This run uses the ASAP7 PDK with modified .lib files. The gates' delay, capacitance and power values were changed, so the results differ from those of the original ASAP7. The other PDK files (.lef, .gds, wire RC) are unchanged.

--- config.mk ---
export PLATFORM = asap7
export DESIGN_NAME = compare_serial
export DESIGN_NICKNAME = d
export VERILOG_FILES = /design/src/rtl/compare_pkg.sv /design/src/rtl/compare_digit.sv /design/src/rtl/compare_serial.sv
export SDC_FILE = /design/constraint.sdc
export NUM_CORES = 1
export LEC_CHECK = 0
export ABC_CLOCK_PERIOD_IN_PS = 350
export BUFFER_PORTS_ARGS = -buffer_cell BUFx2_ASAP7_75t_R
export CORE_ASPECT_RATIO = 1.5
export CORE_MARGIN = 0.5
export CORE_UTILIZATION = 30
export CORNER = TC
export CTS_CLUSTER_SIZE = 25
export DETAILED_ROUTE_END_ITERATION = 8
export GPL_TIMING_DRIVEN = 0
export MAX_ROUTING_LAYER = M5
export PLACE_DENSITY_LB_ADDON = 0.12
export SYNTH_ARGS = -nofsm -noshare
export SYNTH_HDL_FRONTEND = slang
export SYNTH_SLANG_ARGS = --single-unit
export TC_NLDM_LIB_FILES = /design/modified/asap7sc7p5t_AO_RVT_TT_nldm_211120.lib /design/modified/asap7sc7p5t_INVBUF_RVT_TT_nldm_220122.lib /design/modified/asap7sc7p5t_OA_RVT_TT_nldm_211120.lib /design/modified/asap7sc7p5t_SIMPLE_RVT_TT_nldm_211120.lib /design/modified/asap7sc7p5t_SEQ_RVT_TT_nldm_220123.lib
--- constraint.sdc ---
# times in ps, capacitances in fF
create_clock -name clk -period 350 [get_ports clk]
set_input_delay 70 -clock clk [delete_from_list [all_inputs] [get_ports clk]]
set_output_delay 70 -clock clk [all_outputs]
set_load 2 [all_outputs]
--- src/rtl/compare_pkg.sv ---
// rtl/compare_pkg.sv - shared FSM state and result encodings for compare_serial

package compare_pkg;

  typedef enum logic {
    S_IDLE = 1'b0,
    S_RUN  = 1'b1
  } state_e;

  // One-hot {lt, eq, gt} result codes; CMP_NONE is the state before the first done
  localparam logic [2:0] CMP_NONE = 3'b000;
  localparam logic [2:0] CMP_LT   = 3'b100;
  localparam logic [2:0] CMP_EQ   = 3'b010;
  localparam logic [2:0] CMP_GT   = 3'b001;

endpackage

--- src/rtl/compare_digit.sv ---
// rtl/compare_digit.sv - combinational magnitude compare of one DIGIT-bit slice

module compare_digit #(
  parameter int DIGIT = 2
) (
  input  logic [DIGIT-1:0] a,
  input  logic [DIGIT-1:0] b,
  output logic             lt,
  output logic             eq,
  output logic             gt
);

  // Unsigned ordering of the two digit slices
  always_comb begin
    lt = (a < b);
    eq = (a == b);
    gt = (a > b);
  end

endmodule

--- src/rtl/compare_serial.sv ---
// rtl/compare_serial.sv - MSB-first serial magnitude comparator, optional signed mode via COMPARE_SIGNED_EN

import compare_pkg::*;

module compare_serial #(
  parameter int WIDTH = 16,
  parameter int DIGIT = 2
) (
  input  logic             clk,
  input  logic             rst,
  input  logic             start,
  input  logic [WIDTH-1:0] a,
  input  logic [WIDTH-1:0] b,
`ifdef COMPARE_SIGNED_EN
  input  logic             is_signed,
`endif
  output logic             busy,
  output logic             done,
  output logic             lt,
  output logic             eq,
  output logic             gt
);

  localparam int NDIG = WIDTH / DIGIT;
  localparam int CW   = $clog2(NDIG) + 1;

`ifdef COMPARE_SIGNED_EN
  // Flipping the sign bit maps two's-complement order onto unsigned order
  localparam logic [WIDTH-1:0] MSB_MASK = WIDTH'(1) << (WIDTH - 1);
`endif

  state_e           state_q, state_d;
  logic [WIDTH-1:0] sa_q, sa_d;
  logic [WIDTH-1:0] sb_q, sb_d;
  logic [CW-1:0]    cnt_q, cnt_d;
  logic [2:0]       res_q, res_d;
  logic             done_q, done_d;

  logic dig_lt, dig_eq, dig_gt;
  logic last_dig;

  compare_digit #(.DIGIT(DIGIT)) u_digit (
    .a  (sa_q[WIDTH-1 -: DIGIT]),
    .b  (sb_q[WIDTH-1 -: DIGIT]),
    .lt (dig_lt),
    .eq (dig_eq),
    .gt (dig_gt)
  );

  assign last_dig = (cnt_q == CW'(NDIG - 1));

  // Next-state: load operands on start, then walk digits until a difference or the last one
  always_comb begin
    state_d = state_q;
    sa_d    = sa_q;
    sb_d    = sb_q;
    cnt_d   = cnt_q;
    res_d   = res_q;
    done_d  = 1'b0;
    case (state_q)
      S_IDLE: begin
        if (start) begin
          sa_d = a;
          sb_d = b;
`ifdef COMPARE_SIGNED_EN
          if (is_signed) begin
            sa_d = a ^ MSB_MASK;
            sb_d = b ^ MSB_MASK;
          end
`endif
          cnt_d   = '0;
          state_d = S_RUN;
        end
      end
      S_RUN: begin
        sa_d  = sa_q << DIGIT;
        sb_d  = sb_q << DIGIT;
        cnt_d = cnt_q + CW'(1);
        if (!dig_eq || last_dig) begin
          if (dig_lt)      res_d = CMP_LT;
          else if (dig_gt) res_d = CMP_GT;
          else             res_d = CMP_EQ;
          done_d  = 1'b1;
          state_d = S_IDLE;
        end
      end
      default: state_d = S_IDLE;
    endcase
  end

  // State and result registers; reset aborts any comparison without a done
  always_ff @(posedge clk) begin
    if (rst) begin
      state_q <= S_IDLE;
      sa_q    <= '0;
      sb_q    <= '0;
      cnt_q   <= '0;
      res_q   <= CMP_NONE;
      done_q  <= 1'b0;
    end else begin
      state_q <= state_d;
      sa_q    <= sa_d;
      sb_q    <= sb_d;
      cnt_q   <= cnt_d;
      res_q   <= res_d;
      done_q  <= done_d;
    end
  end

  assign busy         = (state_q == S_RUN);
  assign done         = done_q;
  assign {lt, eq, gt} = res_q;

endmodule

--- asap7_excerpts/config.mk ---
# Some lines of asap7/config.mk
# A value set with ?= is a default, which the design's own settings replace.
export DONT_USE_CELLS          = *x1p*_ASAP7* *xp*_ASAP7*
export DONT_USE_CELLS          += SDF* ICG*
export MIN_ROUTING_LAYER       ?= M2
export MIN_CLK_ROUTING_LAYER   ?= M4
export MAX_ROUTING_LAYER       ?= M7
--- asap7_excerpts/tech.lef ---
# Some lines of asap7/lef/asap7_tech_1x_201209.lef
LAYER M1
  TYPE ROUTING ;
  DIRECTION VERTICAL ;
  PITCH 0.036 ;
  WIDTH 0.018 ;
END M1
LAYER M2
  TYPE ROUTING ;
  DIRECTION HORIZONTAL ;
  WIDTH 0.018 ;
  PITCH 0.045 0.036 ;
END M2
LAYER M3
  TYPE ROUTING ;
  DIRECTION VERTICAL ;
  PITCH 0.036 ;
  WIDTH 0.018 ;
END M3
LAYER M4
  TYPE ROUTING ;
  DIRECTION HORIZONTAL ;
  PITCH 0.048 ;
  WIDTH 0.024 ;
END M4
LAYER M5
  TYPE ROUTING ;
  DIRECTION VERTICAL ;
  PITCH 0.048 ;
  WIDTH 0.024 ;
END M5
LAYER M6
  TYPE ROUTING ;
  DIRECTION HORIZONTAL ;
  PITCH 0.064 ;
  WIDTH 0.032 ;
END M6
LAYER M7
  TYPE ROUTING ;
  DIRECTION VERTICAL ;
  PITCH 0.064 ;
  WIDTH 0.032 ;
  TYPE ROUTING ;
  DIRECTION VERTICAL ;
END M7
# Some lines of asap7/lef/asap7sc7p5t_28_R_1x_220121a.lef
SITE asap7sc7p5t
  CLASS CORE ;
  SIZE 0.054 BY 0.270 ;
END asap7sc7p5t
--- asap7_excerpts/setRC.tcl ---
# Some lines of asap7/setRC.tcl
# Resistance in kohm and capacitance in fF, per um of wire. Final timing uses extracted values instead.
set_layer_rc -layer M2 -resistance 4.62311E-02 -capacitance 1.84542E-01
set_layer_rc -layer M3 -resistance 3.63251E-02 -capacitance 1.53955E-01
set_layer_rc -layer M4 -resistance 2.03083E-02 -capacitance 1.89434E-01
set_layer_rc -layer M5 -resistance 1.93005E-02 -capacitance 1.71593E-01
set_layer_rc -layer M6 -resistance 1.18619E-02 -capacitance 1.76146E-01
set_layer_rc -layer M7 -resistance 1.25311E-02 -capacitance 1.47030E-01
set_wire_rc -signal -resistance 3.23151E-02 -capacitance 1.73323E-01
set_wire_rc -clock -resistance 5.13971E-02 -capacitance 1.44549E-01
--- asap7_excerpts/modified/cells.lib ---
/* modified .lib (not the original values) */
/* An excerpt, not the whole library; the values are the modified ones that the flow read. Cells:
   for some kinds of gate, the type with the most instances after synthesis (run 1). It also covers
   part of the worst setup path after layout (run 1). Delay tables are given for some arcs of that
   path, cut to the rows and columns near its slews and loads. Further tables are examples, with
   their first few index points only. Units and nominal conditions, the same in each file, are given
   once. Other cells, attributes and tables are omitted. */
/* /design/modified/asap7sc7p5t_AO_RVT_TT_nldm_211120.lib (modified) */
library (asap7sc7p5t_AO_RVT_TT_nldm_211120) {
  delay_model : table_lookup;
  capacitive_load_unit (1,ff);
  leakage_power_unit : "1pW";
  time_unit : "1ps";
  voltage_unit : "1V";
  input_threshold_pct_fall : 50;
  input_threshold_pct_rise : 50;
  nom_voltage : 0.7;
  output_threshold_pct_fall : 50;
  output_threshold_pct_rise : 50;
  slew_lower_threshold_pct_fall : 10;
  slew_lower_threshold_pct_rise : 10;
  slew_upper_threshold_pct_fall : 90;
  slew_upper_threshold_pct_rise : 90;
  lu_table_template (delay_template_7x7_x1) {
    variable_1 : input_net_transition;
    variable_2 : total_output_net_capacitance;
  }
  power_lut_template (power_template_7x7_x1) {
    variable_1 : input_transition_time;
    variable_2 : total_output_net_capacitance;
  }
  cell (AOI211x1_ASAP7_75t_R) {
    area : 0.17496;
    leakage_power () {
      value : 78.1859;
    }
    pin (Y) {
      direction : output;
      function : "(!A1 * !B * !C) + (!A2 * !B * !C)";
      timing () {
        related_pin : "A1";
        timing_sense : negative_unate;
        timing_type : combinational;
        cell_rise (delay_template_7x7_x1) {
          index_1 ("5, 10, 20");
          index_2 ("0.72, 1.44");
          values ( \
            "11.0266, 14.5096", \
            "12.1081, 15.6004", \
            "13.907, 17.4416" \
          );
        }
      }
      internal_power () {
        related_pin : "C";
        when : "(!A1 * !A2 * !B)";
        rise_power (power_template_7x7_x1) {
          index_1 ("5, 10");
          index_2 ("0.72, 1.44");
          values ( \
            "0.131118, 0.132839", \
            "0.127911, 0.129571" \
          );
        }
      }
    }
    pin (A1) {
      direction : input;
      capacitance : 1.10883;
    }
    pin (A2) {
      direction : input;
      capacitance : 1.22183;
    }
    pin (B) {
      direction : input;
      capacitance : 1.18891;
    }
    pin (C) {
      direction : input;
      capacitance : 1.30166;
    }
  }
}
/* /design/modified/asap7sc7p5t_INVBUF_RVT_TT_nldm_220122.lib (modified) */
library (asap7sc7p5t_INVBUF_RVT_TT_nldm_211120) {
  lu_table_template (delay_template_7x7_x1) {
    variable_1 : input_net_transition;
    variable_2 : total_output_net_capacitance;
  }
  cell (BUFx2_ASAP7_75t_R) {
    area : 0.0729;
    leakage_power () {
      value : 186.904;
    }
    pin (Y) {
      direction : output;
      function : "A";
      timing () {
        related_pin : "A";
        timing_sense : positive_unate;
        timing_type : combinational;
        cell_rise (delay_template_7x7_x1) {
          index_1 ("10, 20, 40, 80");
          index_2 ("1.44, 2.88, 5.76, 11.52, 23.04");
          values ( \
            "14.393, 16.8897, 21.5695, 30.3152, 47.6658", \
            "16.8779, 19.3914, 23.9667, 32.7103, 50.0968", \
            "20.9981, 23.5904, 28.2134, 36.9944, 54.3364", \
            "26.5814, 29.2509, 33.9074, 42.7356, 60.1185" \
          );
        }
      }
    }
    pin (A) {
      direction : input;
      capacitance : 0.662506;
    }
  }
  cell (BUFx6f_ASAP7_75t_R) {
    area : 0.1458;
    pin (Y) {
      direction : output;
      function : "A";
      timing () {
        related_pin : "A";
        timing_sense : positive_unate;
        timing_type : combinational;
        cell_fall (delay_template_7x7_x1) {
          index_1 ("20, 40");
          index_2 ("5.76, 11.52");
          values ( \
            "17.844, 20.7075", \
            "22.4977, 25.4608" \
          );
        }
      }
    }
    pin (A) {
      direction : input;
      capacitance : 1.49156;
    }
  }
  cell (INVx1_ASAP7_75t_R) {
    area : 0.04374;
    leakage_power () {
      value : 37.8575;
    }
    pin (Y) {
      direction : output;
      function : "!A";
      timing () {
        related_pin : "A";
        timing_sense : negative_unate;
        timing_type : combinational;
        cell_rise (delay_template_7x7_x1) {
          index_1 ("10, 20, 40");
          index_2 ("1.44, 2.88, 5.76");
          values ( \
            "8.13113, 12.119, 20.1166", \
            "10.688, 14.8152, 22.7203", \
            "14.489, 19.7653, 27.9733" \
          );
        }
      }
    }
    pin (A) {
      direction : input;
      capacitance : 0.886497;
    }
  }
}
/* /design/modified/asap7sc7p5t_OA_RVT_TT_nldm_211120.lib (modified) */
library (asap7sc7p5t_OA_RVT_TT_nldm_211120) {
  lu_table_template (delay_template_7x7_x1) {
    variable_1 : input_net_transition;
    variable_2 : total_output_net_capacitance;
  }
  power_lut_template (power_template_7x7_x1) {
    variable_1 : input_transition_time;
    variable_2 : total_output_net_capacitance;
  }
  cell (OA211x2_ASAP7_75t_R) {
    area : 0.11664;
    leakage_power () {
      value : 123.588;
    }
    pin (Y) {
      direction : output;
      function : "(A1 * B * C) + (A2 * B * C)";
      timing () {
        related_pin : "A1";
        timing_sense : positive_unate;
        timing_type : combinational;
        cell_rise (delay_template_7x7_x1) {
          index_1 ("5, 10, 20");
          index_2 ("1.44, 2.88");
          values ( \
            "16.932, 19.6266", \
            "17.8389, 20.5369", \
            "19.8309, 22.5192" \
          );
        }
      }
      internal_power () {
        related_pin : "C";
        when : "(!A1 * A2 * B)";
        rise_power (power_template_7x7_x1) {
          index_1 ("5, 10");
          index_2 ("1.44, 2.88, 5.76");
          values ( \
            "0.156908, 0.162062, 0.168647", \
            "0.155264, 0.160534, 0.167572" \
          );
        }
      }
    }
    pin (A1) {
      direction : input;
      capacitance : 0.702852;
    }
    pin (A2) {
      direction : input;
      capacitance : 0.744348;
    }
    pin (B) {
      direction : input;
      capacitance : 0.567089;
    }
    pin (C) {
      direction : input;
      capacitance : 0.582414;
    }
  }
}
/* /design/modified/asap7sc7p5t_SIMPLE_RVT_TT_nldm_211120.lib (modified) */
library (asap7sc7p5t_SIMPLE_RVT_TT_nldm_211120) {
  lu_table_template (delay_template_7x7_x1) {
    variable_1 : input_net_transition;
    variable_2 : total_output_net_capacitance;
  }
  cell (AND2x2_ASAP7_75t_R) {
    area : 0.08748;
    leakage_power () {
      value : 179.743;
    }
    pin (Y) {
      direction : output;
      function : "(A * B)";
      timing () {
        related_pin : "A";
        timing_sense : positive_unate;
        timing_type : combinational;
        cell_rise (delay_template_7x7_x1) {
          index_1 ("5, 10");
          index_2 ("1.44, 2.88, 5.76");
          values ( \
            "15.3048, 18.127, 23.0304", \
            "16.2589, 19.0726, 23.9947" \
          );
        }
      }
    }
    pin (A) {
      direction : input;
      capacitance : 0.531659;
    }
    pin (B) {
      direction : input;
      capacitance : 0.578954;
    }
  }
  cell (NAND2x1_ASAP7_75t_R) {
    area : 0.08748;
    leakage_power () {
      value : 79.3749;
    }
    pin (Y) {
      direction : output;
      function : "(!A) + (!B)";
      timing () {
        related_pin : "A";
        timing_sense : negative_unate;
        timing_type : combinational;
        cell_rise (delay_template_7x7_x1) {
          index_1 ("5, 10, 20");
          index_2 ("0.72, 1.44, 2.88");
          values ( \
            "8.71676, 11.2067, 16.0632", \
            "10.1577, 12.7294, 17.5696", \
            "13.2306, 15.7538, 20.654" \
          );
        }
      }
    }
    pin (A) {
      direction : input;
      capacitance : 1.00008;
    }
    pin (B) {
      direction : input;
      capacitance : 1.00023;
    }
  }
  cell (NOR2x1_ASAP7_75t_R) {
    area : 0.08748;
    leakage_power () {
      value : 101.758;
    }
    pin (Y) {
      direction : output;
      function : "(!A * !B)";
      timing () {
        related_pin : "A";
        timing_sense : negative_unate;
        timing_type : combinational;
        cell_rise (delay_template_7x7_x1) {
          index_1 ("5, 10, 20");
          index_2 ("0.72, 1.44, 2.88");
          values ( \
            "6.64724, 8.65669, 12.6153", \
            "7.72415, 9.74946, 13.7287", \
            "9.43397, 11.6876, 15.6882" \
          );
        }
      }
    }
    pin (A) {
      direction : input;
      capacitance : 1.01137;
    }
    pin (B) {
      direction : input;
      capacitance : 1.02735;
    }
  }
  cell (OR3x1_ASAP7_75t_R) {
    area : 0.08748;
    leakage_power () {
      value : 100.762;
    }
    pin (Y) {
      direction : output;
      function : "(A) + (B) + (C)";
      timing () {
        related_pin : "A";
        timing_sense : positive_unate;
        timing_type : combinational;
        cell_rise (delay_template_7x7_x1) {
          index_1 ("5, 10");
          index_2 ("0.72, 1.44");
          values ( \
            "7.98282, 9.819", \
            "8.98824, 10.8209" \
          );
        }
      }
    }
    pin (A) {
      direction : input;
      capacitance : 0.627;
    }
    pin (B) {
      direction : input;
      capacitance : 0.586246;
    }
    pin (C) {
      direction : input;
      capacitance : 0.586549;
    }
  }
  cell (XNOR2x2_ASAP7_75t_R) {
    area : 0.16038;
    leakage_power () {
      value : 196.326;
    }
    pin (Y) {
      direction : output;
      function : "(A * B) + (!A * !B)";
      timing () {
        related_pin : "A";
        timing_sense : positive_unate;
        timing_type : combinational;
        when : "B";
        cell_rise (delay_template_7x7_x1) {
          index_1 ("5, 10");
          index_2 ("1.44, 2.88");
          values ( \
            "11.6189, 13.5798", \
            "12.2315, 14.1922" \
          );
        }
      }
    }
    pin (A) {
      direction : input;
      capacitance : 1.08937;
    }
    pin (B) {
      direction : input;
      capacitance : 1.05319;
    }
  }
}
/* /design/modified/asap7sc7p5t_SEQ_RVT_TT_nldm_220123.lib (modified) */
library (asap7sc7p5t_SEQ_RVT_TT_nldm_220123) {
  lu_table_template (delay_template_7x7) {
    variable_1 : input_net_transition;
    variable_2 : total_output_net_capacitance;
  }
  power_lut_template (passive_power_template_7x1) {
    variable_1 : input_transition_time;
  }
  cell (DFFHQNx1_ASAP7_75t_R) {
    area : 0.2916;
    leakage_power () {
      value : 294.063;
    }
    pin (QN) {
      direction : output;
      function : "IQN";
      timing () {
        related_pin : "CLK";
        timing_sense : non_unate;
        timing_type : rising_edge;
        cell_fall (delay_template_7x7) {
          index_1 ("10, 20, 40");
          index_2 ("1.44, 2.88");
          values ( \
            "48.7008, 56.4353", \
            "51.7446, 59.4775", \
            "56.9801, 64.7114" \
          );
        }
      }
    }
    pin (CLK) {
      direction : input;
      capacitance : 0.674125;
      internal_power () {
        when : "(!D * !QN)";
        fall_power (passive_power_template_7x1) {
          index_1 ("5, 10");
          values ( \
            "0.298395, 0.296611" \
          );
        }
      }
    }
    pin (D) {
      direction : input;
      capacitance : 0.793527;
    }
    ff (IQN,IQNN) {
      clocked_on : "CLK";
      next_state : "!D";
    }
  }
}
Results with the modified .lib:
# [Yosys cells after proc, flatten, opt, wreduce, memory -nomap -nowiden]
# Index checks and enable logic that the tools add are counted.
# Widths: inputs -> output; s select.
[word_totals] reg_bits=41 inputBits=35 word_cells=29
[classes] addsub=1 magnitude_cmp=2 eq_ne=3 n_mux=12 bitwise_logic=1 n_reduce_logical=4
[ops] operator="$pmux 16 s2" count=2
[ops] operator="$mux 16" count=2
[ops] operator="$pmux 4 s2" count=1
[ops] operator="$add 4x1->4 const B" count=1
[ops] operator="$eq 4x3->1 const B" count=1
[ops] operator="$mux 4" count=1
[ops] operator="$mux 1" count=3
[ops] operator="$mux 3" count=1
[ops] operator="$eq 2x2->1" count=1
[ops] operator="$gt 2x2->1" count=1
[ops] operator="$lt 2x2->1" count=1
[ops] operator="$mux 2" count=1
[ops] operator="$ne 2x2->1 const B" count=1
[ops] operator="$pmux 1 s2" count=1
[ops] operator="$reduce_and 2->1" count=1
[ops] operator="$reduce_or 2->1" count=1
[ops] operator="$logic_not 1->1" count=1
[ops] operator="$logic_or 1x1->1" count=1
[ops] operator="$not 1->1" count=1

# [Logic depth before layout (Yosys ltp)]
# Gate-level depths: netlist (run 1).
[logic_depth] word_depth=5 depth_mapped=6

# [Hierarchy]
# From an unflattened synthesis (run 1), not the netlist that was laid out.
[hier_totals] hier_cells=207 area_unflattened_um2=30.910
[by_module_without_submodules] module="compare_serial" instances=1 cells_per_inst=198 area_each_um2=29.947
[by_module_without_submodules] module="compare_digit" instances=1 cells_per_inst=9 area_each_um2=0.962

# [Least setup slack after synthesis (run 1)]
# OpenSTA, ideal clock, no wires.
[synth_timing] path_kind="reg-to-output" startpoint="reg state_q, in the netlist busy" endpoint="out busy" arrival_time_ps=107.8 required_ps=280.0 slack_ps=172.2 stages_incl_launch_ff=4 n_path_buf=2 cell_sequence="DFFHQNx1 -> BUFx6f -> INVx1 -> BUFx2"
[synth_lines] element="start, declared" line="compare_serial.sv:32" text="state_e state_q, state_d;"
[synth_lines] element="start signal, assigned" line="compare_serial.sv:101" text="state_q <= state_d;"
[synth_lines] element="end, declared" line="compare_serial.sv:17" text="output logic busy,"
# No word-level cell between the ends.

# [Worst setup path in the final report (run 1)]
[layout_timing] startpoint="reg state_q, in the netlist busy" endpoint="out busy"
# No word-level cell between the ends.

# [The excerpt's cells in the synthesized netlist (run 1)]
[synth_cells_by_type] cell_type="DFFHQNx1" count=41 total_area_um2=11.956
[synth_cells_by_type] cell_type="OA211x2" count=35 total_area_um2=4.082
[synth_cells_by_type] cell_type="NAND2x1" count=35 total_area_um2=3.062
[synth_cells_by_type] cell_type="AOI211x1" count=28 total_area_um2=4.899
[synth_cells_by_type] cell_type="BUFx2" count=14 total_area_um2=1.021
[synth_cells_by_type] cell_type="INVx1" count=11 total_area_um2=0.481
[synth_cells_by_type] cell_type="AND2x2" count=4 total_area_um2=0.350
[synth_cells_by_type] cell_type="BUFx6f" count=3 total_area_um2=0.437
[synth_cells_by_type] cell_type="XNOR2x2" count=2 total_area_um2=0.321
[synth_cells_by_type] cell_type="NOR2x1" count=2 total_area_um2=0.175
[synth_cells_by_type] cell_type="OR3x1" count=2 total_area_um2=0.175
[synth_cells_by_type] cell_type="types not in the excerpt (12)" count=17 total_area_um2=1.793
[synth_cells_by_type] cell_type="all cells" count=194 total_area_um2=28.752

# [Worst setup path after layout (run 1), arc by arc]
# Loads are pin plus wire capacitance. Wire resistance can move a delay away from a plain table lookup.
[layout_launch] path_kind="reg-to-output" launch_clk_at_ps=44.4
[layout_path_arcs] cell_type="DFFHQNx1" pins="CLK to QN" edge_in_out="rise to fall" input_wire_delay_ps=0.0 input_transition_ps=22.4 fanout=1 output_load_fF=1.51 cell_delay_ps=52.7 out_arrival_ps=97.1
[layout_path_arcs] cell_type="BUFx6f" pins="A to Y" edge_in_out="fall to fall" input_wire_delay_ps=0.1 input_transition_ps=23.8 fanout=10 output_load_fF=8.29 cell_delay_ps=19.5 out_arrival_ps=116.8
[layout_path_arcs] cell_type="INVx1" pins="A to Y" edge_in_out="fall to rise" input_wire_delay_ps=1.1 input_transition_ps=12.2 fanout=4 output_load_fF=2.82 cell_delay_ps=12.5 out_arrival_ps=130.4
[layout_path_arcs] cell_type="BUFx2" pins="A to Y" edge_in_out="rise to rise" input_wire_delay_ps=0.1 input_transition_ps=19.8 fanout=10 output_load_fF=12.27 cell_delay_ps=31.9 out_arrival_ps=162.5
[layout_path_arcs] cell_type="BUFx2" pins="A to Y" edge_in_out="rise to rise" input_wire_delay_ps=3.5 input_transition_ps=48.1 fanout=1 output_load_fF=2.14 cell_delay_ps=23.3 out_arrival_ps=189.4
[layout_capture] arrival_time_ps=189.5 required_ps=280.0 slack_ps=90.5

Results with the modified .lib:
==> results of run 1 <==
## routing by layer
layer | share of wire | GRT usage | vias to the layer above
M2 | 0.41 | 0.138 | 1052
M6 | 0 | - | 0
M3 | 0.50 | 0.130 | 71
M7 | 0 | - | -
M5 | 0.028 | 0.0223 | 0
M1 | - | - | 787
M4 | 0.057 | 0.0188 | 22
## final cells by class
| type | instances | area (um2) |
|---|---|---|
| clock inverter | 2 | 0.117 |
| fill | 448 | 59.5 |
| sequential | 41 | 12.0 |
| clock buffer | 6 | 0.612 |
| inverter | 11 | 0.481 |
| timing repair buffer | 38 | 2.77 |
| buffer | 18 | 1.55 |
| multi-input combinational | 124 | 14.8 |
| tap | 88 | 2.57 |
## critical path: cells and delay by family (launching register included)
kind | cells | cell delay [ps]
DFF | 1 | 53
buffers and inverters | 4 | 87
## state kept, by name, indices dropped and copies added, names as in the netlist
register and count:
done 1, sa_q 16, busy 1, sb_q 16, cnt_q 4, res_q 3
## cells by family (layout without fill, tap and decap cells)
kind of cell | Yosys count | in the layout | share of synthesized area
AOI/OAI and AO/OA | 72 | 72 | 0.344
and+or+nand+nor | 49 | 49 | 0.153
buffers and inverters | 29 | 75 | 0.0705
DFF | 41 | 41 | 0.416
xor gates and xnor gates | 3 | 3 | 0.0167
## layout by cell type (no fill, tap or decap), drive strengths merged, types with 2 or more instances in the layout
master and n:
AOI211 28, BUF 62, AO21 4, XNOR2 2
OA211 35, AND2 4, OR3 2, INV 13
NOR2 2, DFFHQN 41, AND4 2, OA21 3
NAND2 35
## final timing paths
check	cells past startpoint	start	slack, ps	end
worst max register to register	6	busy$_SDFF_PP0_	182	res_q[2]$_SDFFE_PP0P_
worst min register to register	1	sb_q[12]$_SDFFE_PP0P_	52	sb_q[14]$_SDFFE_PP0P_
worst max-delay path	4	busy$_SDFF_PP0_	90	busy
worst min-delay path	2	b[0]	41	sb_q[0]$_SDFFE_PP0P_
## per-stage QoR
stage | util | instances
6_report | 0.369 | 328
4_1_cts | 0.369 | 328
2_1_floorplan | - | 194
3_3_place_gp | 0.361 | 320
5_1_grt | 0.369 | 328
3_5_place_dp | 0.361 | 320
## power by group through the flow
stage | registers, mW | clock network, mW | logic, mW
finish | 0.0929 | 0.0900 | 0.0728
global route | 0.0937 | 0.0964 | 0.0770
CTS | 0.0930 | 0.0926 | 0.0737
detailed placement | 0.0958 | 0 | 0.0733
global placement | 0.0959 | 0 | 0.0732
floorplan | 0.0944 | 0 | 0.0586
==> impl_metrics.json, run 1 <==
{
  "relSlewSlack": 0.829,
  "vias": 1932,
  "postPlaceCellArea_um2": 34.1,
  "io-pin-count": 40,
  "insertion_delay_ps": 45,
  "crit_path_cell_trace": "BUFx6f -> INVx1 -> BUFx2 -> BUFx2",
  "cts_sinks": 41,
  "synth-main-ff-cell": "DFFHQNx1",
  "drt_iter0_drc": 32,
  "nets": 274,
  "synth.distinct_cells": 23,
  "slowest_stage": "DFFHQNx1",
  "crit_top_cell": "BUFx2",
  "wl_m2_um": 233,
  "total_power_mw": 0.256,
  "synth-seq-cells": 41,
  "ir_drop_mv": 2.56,
  "cap_violations": 0,
  "h-tree-depth": 2,
  "wl_per_cell_um": 1.72,
  "diodes": 0,
  "endpoint_kind": "output pin",
  "drcViolationCount": 0,
  "async_reset_ff_frac": 0,
  "coreArea_um2": 94.3,
  "synth_top_cell_area_share": 0.416,
  "path_clk_slew_ps": 23,
  "fin_ws_ps": 90.5,
  "syn_area_per_cell_um2": 0.148,
  "pwr-share-clk": 0.352,
  "tns_ps": 0,
  "die_h_um": 13.0,
  "crit_required_ps": 280,
  "fp-row-count": 44,
  "p_switching_mw": 0.114,
  "routed_wl_um": 564,
  "cts_buffer_depth": 2,
  "cts_resized": 0,
  "seqPwrFrac": 0.363,
  "grt_pass1_wl_um": 905,
  "tightest_slew_ps": 54.7,
  "dieArea_um2": 117,
  "routabilityCongestion": 0.513,
  "fin_skew_ps": 2.73,
  "hpwl_um": 407,
  "grt_max_degree": 13,
  "finalCriticalPeriod_ps": 260,
  "ant_nets": 0,
  "leakagePower_nw": 28.1,
  "avgViaCountPerCell": 5.89,
  "powerDensity_nw_per_um2": 7340,
  "grt_pass1_vias": 1957,
  "first_pass_iters": 3,
  "dr_wl_m4_um": 32,
  "drive_above_1_share": 0.463,
  "arrival_ps": 190,
  "post-synth-top-count-cell": "DFFHQNx1",
  "max_freq_ghz": 3.85,
  "synth.area.top_cells": "DFFHQNx1 42%, AOI211x1 17%, OA211x2 14%",
  "route.m3.wl_um": 281,
  "cts_setup_buffers": 0,
  "critical_path.max_fanout": 10,
  "path_class": "flip-flop to output pin",
  "finish.instance_area_um2": 34.8,
  "netlist_area_um2": 28.8,
  "setup_viol": 0,
  "comb_power_share": 0.285,
  "io_buffer_count": 38,
  "grt_use_total": 0.0828,
  "synth_top_area_cell": "DFFHQNx1",
  "postSynthCellCount": 194,
  "numCtsBuffers": 5,
  "cts_tree": "done",
  "yosysWarningCount": 1,
  "rsz0062_at_grt": "false",
  "hold_ws_ps": 41.3,
  "cts-root-buf": "BUFx4",
  "cts_hold_buf": 0,
  "status": "complete, no violations",
  "min_path_type": "input pin to flip-flop",
  "synth_nets": 229,
  "seq_area_frac_synth": 0.416,
  "slowest_delay_ps": 53,
  "period_share": 0.741,
  "initial_utilization": 0.305,
  "areaGrowthSynthToFinish_pct": 21.1,
  "post-place-ws_ps": 142,
  "power.internal_mw": 0.142,
  "startpoint_type": "flip-flop",
  "grt_remaining_overflow": 0,
  "switching_share": 0.444,
  "hold_violations": 0,
  "finalMaxSlewViolations": 0,
  "ys_top_cells_by_count": "41 x DFFHQNx1, 35 x NAND2x1, 35 x OA211x2",
  "dieWidth_um": 8.99
}
No activity file was read; power rests on OpenSTA's default activity.
==> run 2: changes to the inputs <==
--- a/config.mk
+++ b/config.mk
@@ -5,7 +5,8 @@
 export SDC_FILE = /design/constraint.sdc
 export NUM_CORES = 1
 export LEC_CHECK = 0
-export ABC_CLOCK_PERIOD_IN_PS = 350
+export ABC_AREA = 1
+export ABC_CLOCK_PERIOD_IN_PS = 220
 export BUFFER_PORTS_ARGS = -buffer_cell BUFx2_ASAP7_75t_R
 export CORE_ASPECT_RATIO = 1.5
 export CORE_MARGIN = 0.5
==> constraint.sdc (replaced) <==
# times in ps, capacitances in fF
create_clock -name clk -period 220 [get_ports clk]
set_input_delay 44 -clock clk [delete_from_list [all_inputs] [get_ports clk]]
set_output_delay 44 -clock clk [all_outputs]
set_load 2 [all_outputs]
Results with the modified .lib:
==> impl_metrics.json, run 2 <==
{
  "slowest_stage": "DFFHQNx2",
  "top_usage_layer": "M2",
  "cts_sinks": 41,
  "avgViaCountPerCell": 5.62,
  "path_buf_inv": 2,
  "vias": 2013,
  "synth_top_cell_area_share": 0.414,
  "post-place-ws_ps": 38.8,
  "synth-seq-cells": 41,
  "final_cell_mix": "43 x BUFx2, 40 x DFFHQNx1, 39 x INVx1",
  "cap_violations": 0,
  "drive_above_1_share": 0.393,
  "grt_remaining_overflow": 0,
  "rsz0062_at_grt": "false",
  "synth-main-ff-cell": "DFFHQNx1",
  "arrival_ps": 159,
  "async_reset_ff_frac": 0,
  "post-route-util": 0.370,
  "cts_tree": "done",
  "io-pin-count": 40,
  "hpwl_um": 419,
  "fp-row-count": 44,
  "insertion_delay_ps": 45,
  "netlist_area_um2": 28.9,
  "finalMaxSlewViolations": 0,
  "leakagePower_nw": 32.2,
  "max_freq_ghz": 4.92,
  "path_clk_slew_ps": 23,
  "powerDensity_nw_per_um2": 10900,
  "nets": 304,
  "ys_top_cells_by_count": "41 x DFFHQNx1, 39 x INVx1, 30 x AO22x1",
  "critical_path.max_fanout": 15,
  "routed_wl_um": 568,
  "coreArea_um2": 94.3,
  "min_path_type": "input pin to flip-flop",
  "routabilityCongestion": 0.519,
  "period_share": 0.925,
  "numCtsBuffers": 5,
  "ant_nets": 0,
  "crit_path_cell_trace": "INVx3 -> BUFx2",
  "fin_skew_ps": 2.91,
  "drt_iter0_drc": 19,
  "setup_viol": 0,
  "post-synth-top-count-cell": "DFFHQNx1",
  "initial_utilization": 0.306,
  "m4_usage": 0.0177,
  "io_buffer_count": 37,
  "wl_per_cell_um": 1.59,
  "diodes": 0,
  "grt_pass1_wl_um": 942,
  "areaGrowthSynthToFinish_pct": 21.1,
  "ir_drop_mv": 3.73,
  "grt_pass1_vias": 2031,
  "seq_area_frac_synth": 0.414,
  "synth.distinct_cells": 24,
  "cts_buffer_depth": 2,
  "critPathTopFamily": "flip-flops",
  "dieWidth_um": 9.01,
  "synth_nets": 260,
  "hold_violations": 0,
  "layout_commonest_cell": "BUFx2",
  "status": "complete, no violations",
  "first_pass_iters": 2,
  "yosysWarningCount": 1,
  "cts-root-buf": "BUFx4",
  "grt_use_total": 0.0869,
  "tightest_slew_ps": 49.8,
  "cts_hold_buf": 0,
  "finalCriticalPeriod_ps": 203,
  "dieArea_um2": 117,
  "die_h_um": 13.0,
  "grt_max_degree": 16,
  "synth_top_area_cell": "DFFHQNx1",
  "postSynthCellCount": 225,
  "m2_usage": 0.151,
  "drcViolationCount": 0,
  "startpoint_type": "flip-flop",
  "synth.area.top_cells": "DFFHQNx1 41%, AO22x1 14%, OA21x2 9.2%",
  "syn_area_per_cell_um2": 0.128,
  "grt_use_m3": 0.134,
  "tns_ps": 0,
  "fin_ws_ps": 16.6,
  "path_class": "flip-flop to output pin",
  "reg_top3": "sa_q: 16 flops, sb_q: 16 flops, cnt_q: 4 flops",
  "hold_ws_ps": 9.80,
  "crit_required_ps": 176,
  "relSlewSlack": 0.845,
  "h-tree-depth": 2,
  "endpoint_kind": "output pin",
  "slowest_delay_ps": 66
}
[run 2: changes by cell type after synthesis, moves of 6 or more]
cell,delta
OA211x2,-34
BUFx2,-8
OA21x2,+23
AOI211x1,-28
AND3x1,+25
INVx1,+28
OAI21x1,+6
AO22x1,+30
NAND2x1,-31
[run 2: layout make-up]
cell class,count,area [um2]
multi-input cells,128,13.6
clock inverters,1,0.0729
flip-flops and latches,41,12.0
fillers,500,59.4
clock buffers,7,0.729
plain buffers,15,1.46
well taps,88,2.57
inverters,40,1.78
repair buffers,38,2.78
[run 2: per-layer routing]
metal	wire [um]	part of all wire	up-vias
M1	-	-	843
M2	244	0.43	1075
M3	278	0.49	70
M4	26	0.046	25
M5	18	0.032	0
M6	0	0	0
M7	0	0	-
[run 2: repair_timing]
action,CTS,global route
setup buffers,1,0
gates resized for setup,1,0
setup endpoints to repair,1,0
[run 2: cell families after synthesis]
logic type / share of synthesized area
buffers and inverters: 0.115
adders and majority gates: 0.00455
AOI/OAI and AO/OA: 0.282
DFF: 0.414
and+or+nand+nor: 0.173
xor gates and xnor gates: 0.0111
[run 2: report_power, final]
group          leakage, nW  internal [mW]  switching [mW]
clock network         1.22         0.0563          0.0949
logic                 19.2         0.0383          0.0578
registers             11.8          0.124         0.00794
[run 2: final timing paths]
kind / startpoint / end / slack [ps] / cells past startpoint
worst min-delay path: rst / sb_q[15]$_SDFFE_PP0P_ / 10 / 2
worst max-delay path: busy$_SDFF_PP0_ / busy / 17 / 2
worst max register to register: busy$_SDFF_PP0_ / sa_q[5]$_SDFFE_PP0P_ / 44 / 5
worst min register to register: res_q[2]$_SDFFE_PP0P_ / res_q[2]$_SDFFE_PP0P_ / 48 / 1
[run 2: metrics by stage]
| stage | power (mW) | area, um2 | instances |
|---|---|---|---|
| final | 0.379 | 34.9 | 358 |
| after CTS | 0.385 | 34.9 | 358 |
| after detailed placement | 0.234 | 34.1 | 350 |
| after floorplan | 0.211 | 28.9 | 225 |
| after global placement | 0.234 | 34.1 | 350 |
| after global routing | 0.397 | 34.9 | 358 |
==> run 3: changes to the inputs <==
--- a/config.mk
+++ b/config.mk
@@ -14,9 +14,9 @@
 export CORNER = TC
 export CTS_CLUSTER_SIZE = 25
 export DETAILED_ROUTE_END_ITERATION = 8
-export GPL_TIMING_DRIVEN = 0
 export MAX_ROUTING_LAYER = M5
 export PLACE_DENSITY_LB_ADDON = 0.12
+export REMOVE_ABC_BUFFERS = 1
 export SYNTH_ARGS = -nofsm -noshare
 export SYNTH_HDL_FRONTEND = slang
 export SYNTH_SLANG_ARGS = --single-unit
Results with the modified .lib:
==> impl_metrics.json, run 3 (same netlist as run 2, synthesis figures left out) <==
{
  "status": "complete, no violations",
  "postPlaceCellArea_um2": 33.3,
  "tightest_slew_ps": 77.9,
  "io_buffer_count": 39,
  "initial_utilization": 0.306,
  "arrival_ps": 160,
  "wl_per_cell_um": 1.58,
  "hold_ws_ps": 13.0,
  "insertion_delay_ps": 46,
  "finalMaxSlewViolations": 0,
  "first_pass_iters": 3,
  "fp-row-count": 44,
  "routed_wl_um": 552,
  "critical_path.max_fanout": 18,
  "vias": 1976,
  "final_cell_mix": "40 x DFFHQNx1, 39 x INVx1, 39 x BUFx2",
  "layout_commonest_cell": "DFFHQNx1",
  "diodes": 0,
  "cts-root-buf": "BUFx4",
  "rsz0062_at_grt": "false",
  "ant_nets": 0,
  "nets": 296,
  "io-pin-count": 40,
  "grt_pass1_vias": 1951,
  "setup_viol": 0,
  "dieWidth_um": 9.01,
  "coreArea_um2": 94.3,
  "drive_above_1_share": 0.372,
  "cap_violations": 0,
  "crit_required_ps": 176,
  "finish.instance_area_um2": 34.1,
  "h-tree-depth": 2,
  "finalCriticalPeriod_ps": 204,
  "grt_max_degree": 28,
  "powerDensity_nw_per_um2": 10700,
  "hpwl_um": 385,
  "period_share": 0.929,
  "path_class": "flip-flop to output pin",
  "die_h_um": 13.0,
  "hold_violations": 0,
  "startpoint_type": "flip-flop",
  "cts_buffer_depth": 2,
  "cts_tree": "done",
  "dieArea_um2": 117,
  "grt_use_total": 0.0815,
  "relSlewSlack": 0.757,
  "numCtsBuffers": 5,
  "leakagePower_nw": 30.8,
  "crit_path_cell_trace": "INVx3 -> BUFx2",
  "cts_sinks": 41,
  "max_freq_ghz": 4.89,
  "ir_drop_mv": 3.49,
  "min_path_type": "input pin to flip-flop",
  "areaGrowthSynthToFinish_pct": 18.1,
  "slowest_stage": "DFFHQNx2",
  "path_clk_slew_ps": 24,
  "slowest_delay_ps": 68,
  "fin_skew_ps": 3.75,
  "endpoint_kind": "output pin",
  "drt_iter0_drc": 30,
  "routabilityCongestion": 0.512,
  "reg_top3": "sa_q: 16 flops, sb_q: 16 flops, cnt_q: 4 flops",
  "grt_remaining_overflow": 0,
  "drcViolationCount": 0,
  "avgViaCountPerCell": 5.66,
  "nFillCells": 486,
  "grt_pass1_wl_um": 890
}
run 3: worst paths after layout:
kind / from / to / slack, ps / depth (start not counted)
worst max-delay path: busy$_SDFF_PP0_ / busy / 16 / 2
worst min register to register: res_q[2]$_SDFFE_PP0P_ / res_q[2]$_SDFFE_PP0P_ / 48 / 1
worst max register to register: busy$_SDFF_PP0_ / res_q[1]$_SDFFE_PP0P_ / 21 / 6
worst min-delay path: rst / sb_q[15]$_SDFFE_PP0P_ / 13 / 2
run 3: area by class of cell:
class | count | area [um2] | area share
inverter | 40 | 1.78 | 0.0522
timing repair buffer | 45 | 3.48 | 0.102
clock buffer | 6 | 0.627 | 0.0184
clock inverter | 1 | 0.0875 | 0.00257
multi-input combinational | 128 | 13.6 | 0.398
tap | 88 | 2.57 | 0.0753
sequential | 41 | 12.0 | 0.351
run 3: layer usage:
layer | track usage | routed length [um]
M4 | 0.0177 | 25
M3 | 0.128 | 280
M7 | - | 0
M2 | 0.139 | 229
M5 | 0.0207 | 16
M6 | - | 0
run 3: power breakdown:
part / leakage (nW) / total [mW] / internal [mW] / switching, mW
Combinational: 17.9 / 0.0906 / 0.0344 / 0.0561
Sequential: 11.8 / 0.132 / 0.124 / 0.00815
Clock: 1.08 / 0.143 / 0.0491 / 0.0941
run 3: worst max-delay path, delay by kind of cell (launching register included):
kind | cells | cell delay (ps)
DFF | 1 | 68
buffers and inverters | 2 | 46
run 3: per-stage QoR:
step | power (mW) | worst slack (ps) | TNS (ps) | util | instances
after CTS | 0.370 | 3.61 | 0 | 0.361 | 348
after floorplan | 0.199 | -67.8 | -1774 | - | 209
after global placement | 0.228 | 27.7 | 0 | 0.353 | 341
after detailed placement | 0.227 | 27.7 | 0 | 0.353 | 341
final | 0.366 | 15.5 | 0 | 0.361 | 349
after global routing | 0.382 | 10.2 | 0 | 0.361 | 349
run 3: what timing repair did:
action / in CTS / in global routing
hold buffers: 0 / 0
gates resized for setup: 1 / 0
endpoints found under the hold margin: 0 / 0
setup buffers: 0 / 1
endpoints found under the setup margin: 1 / 1
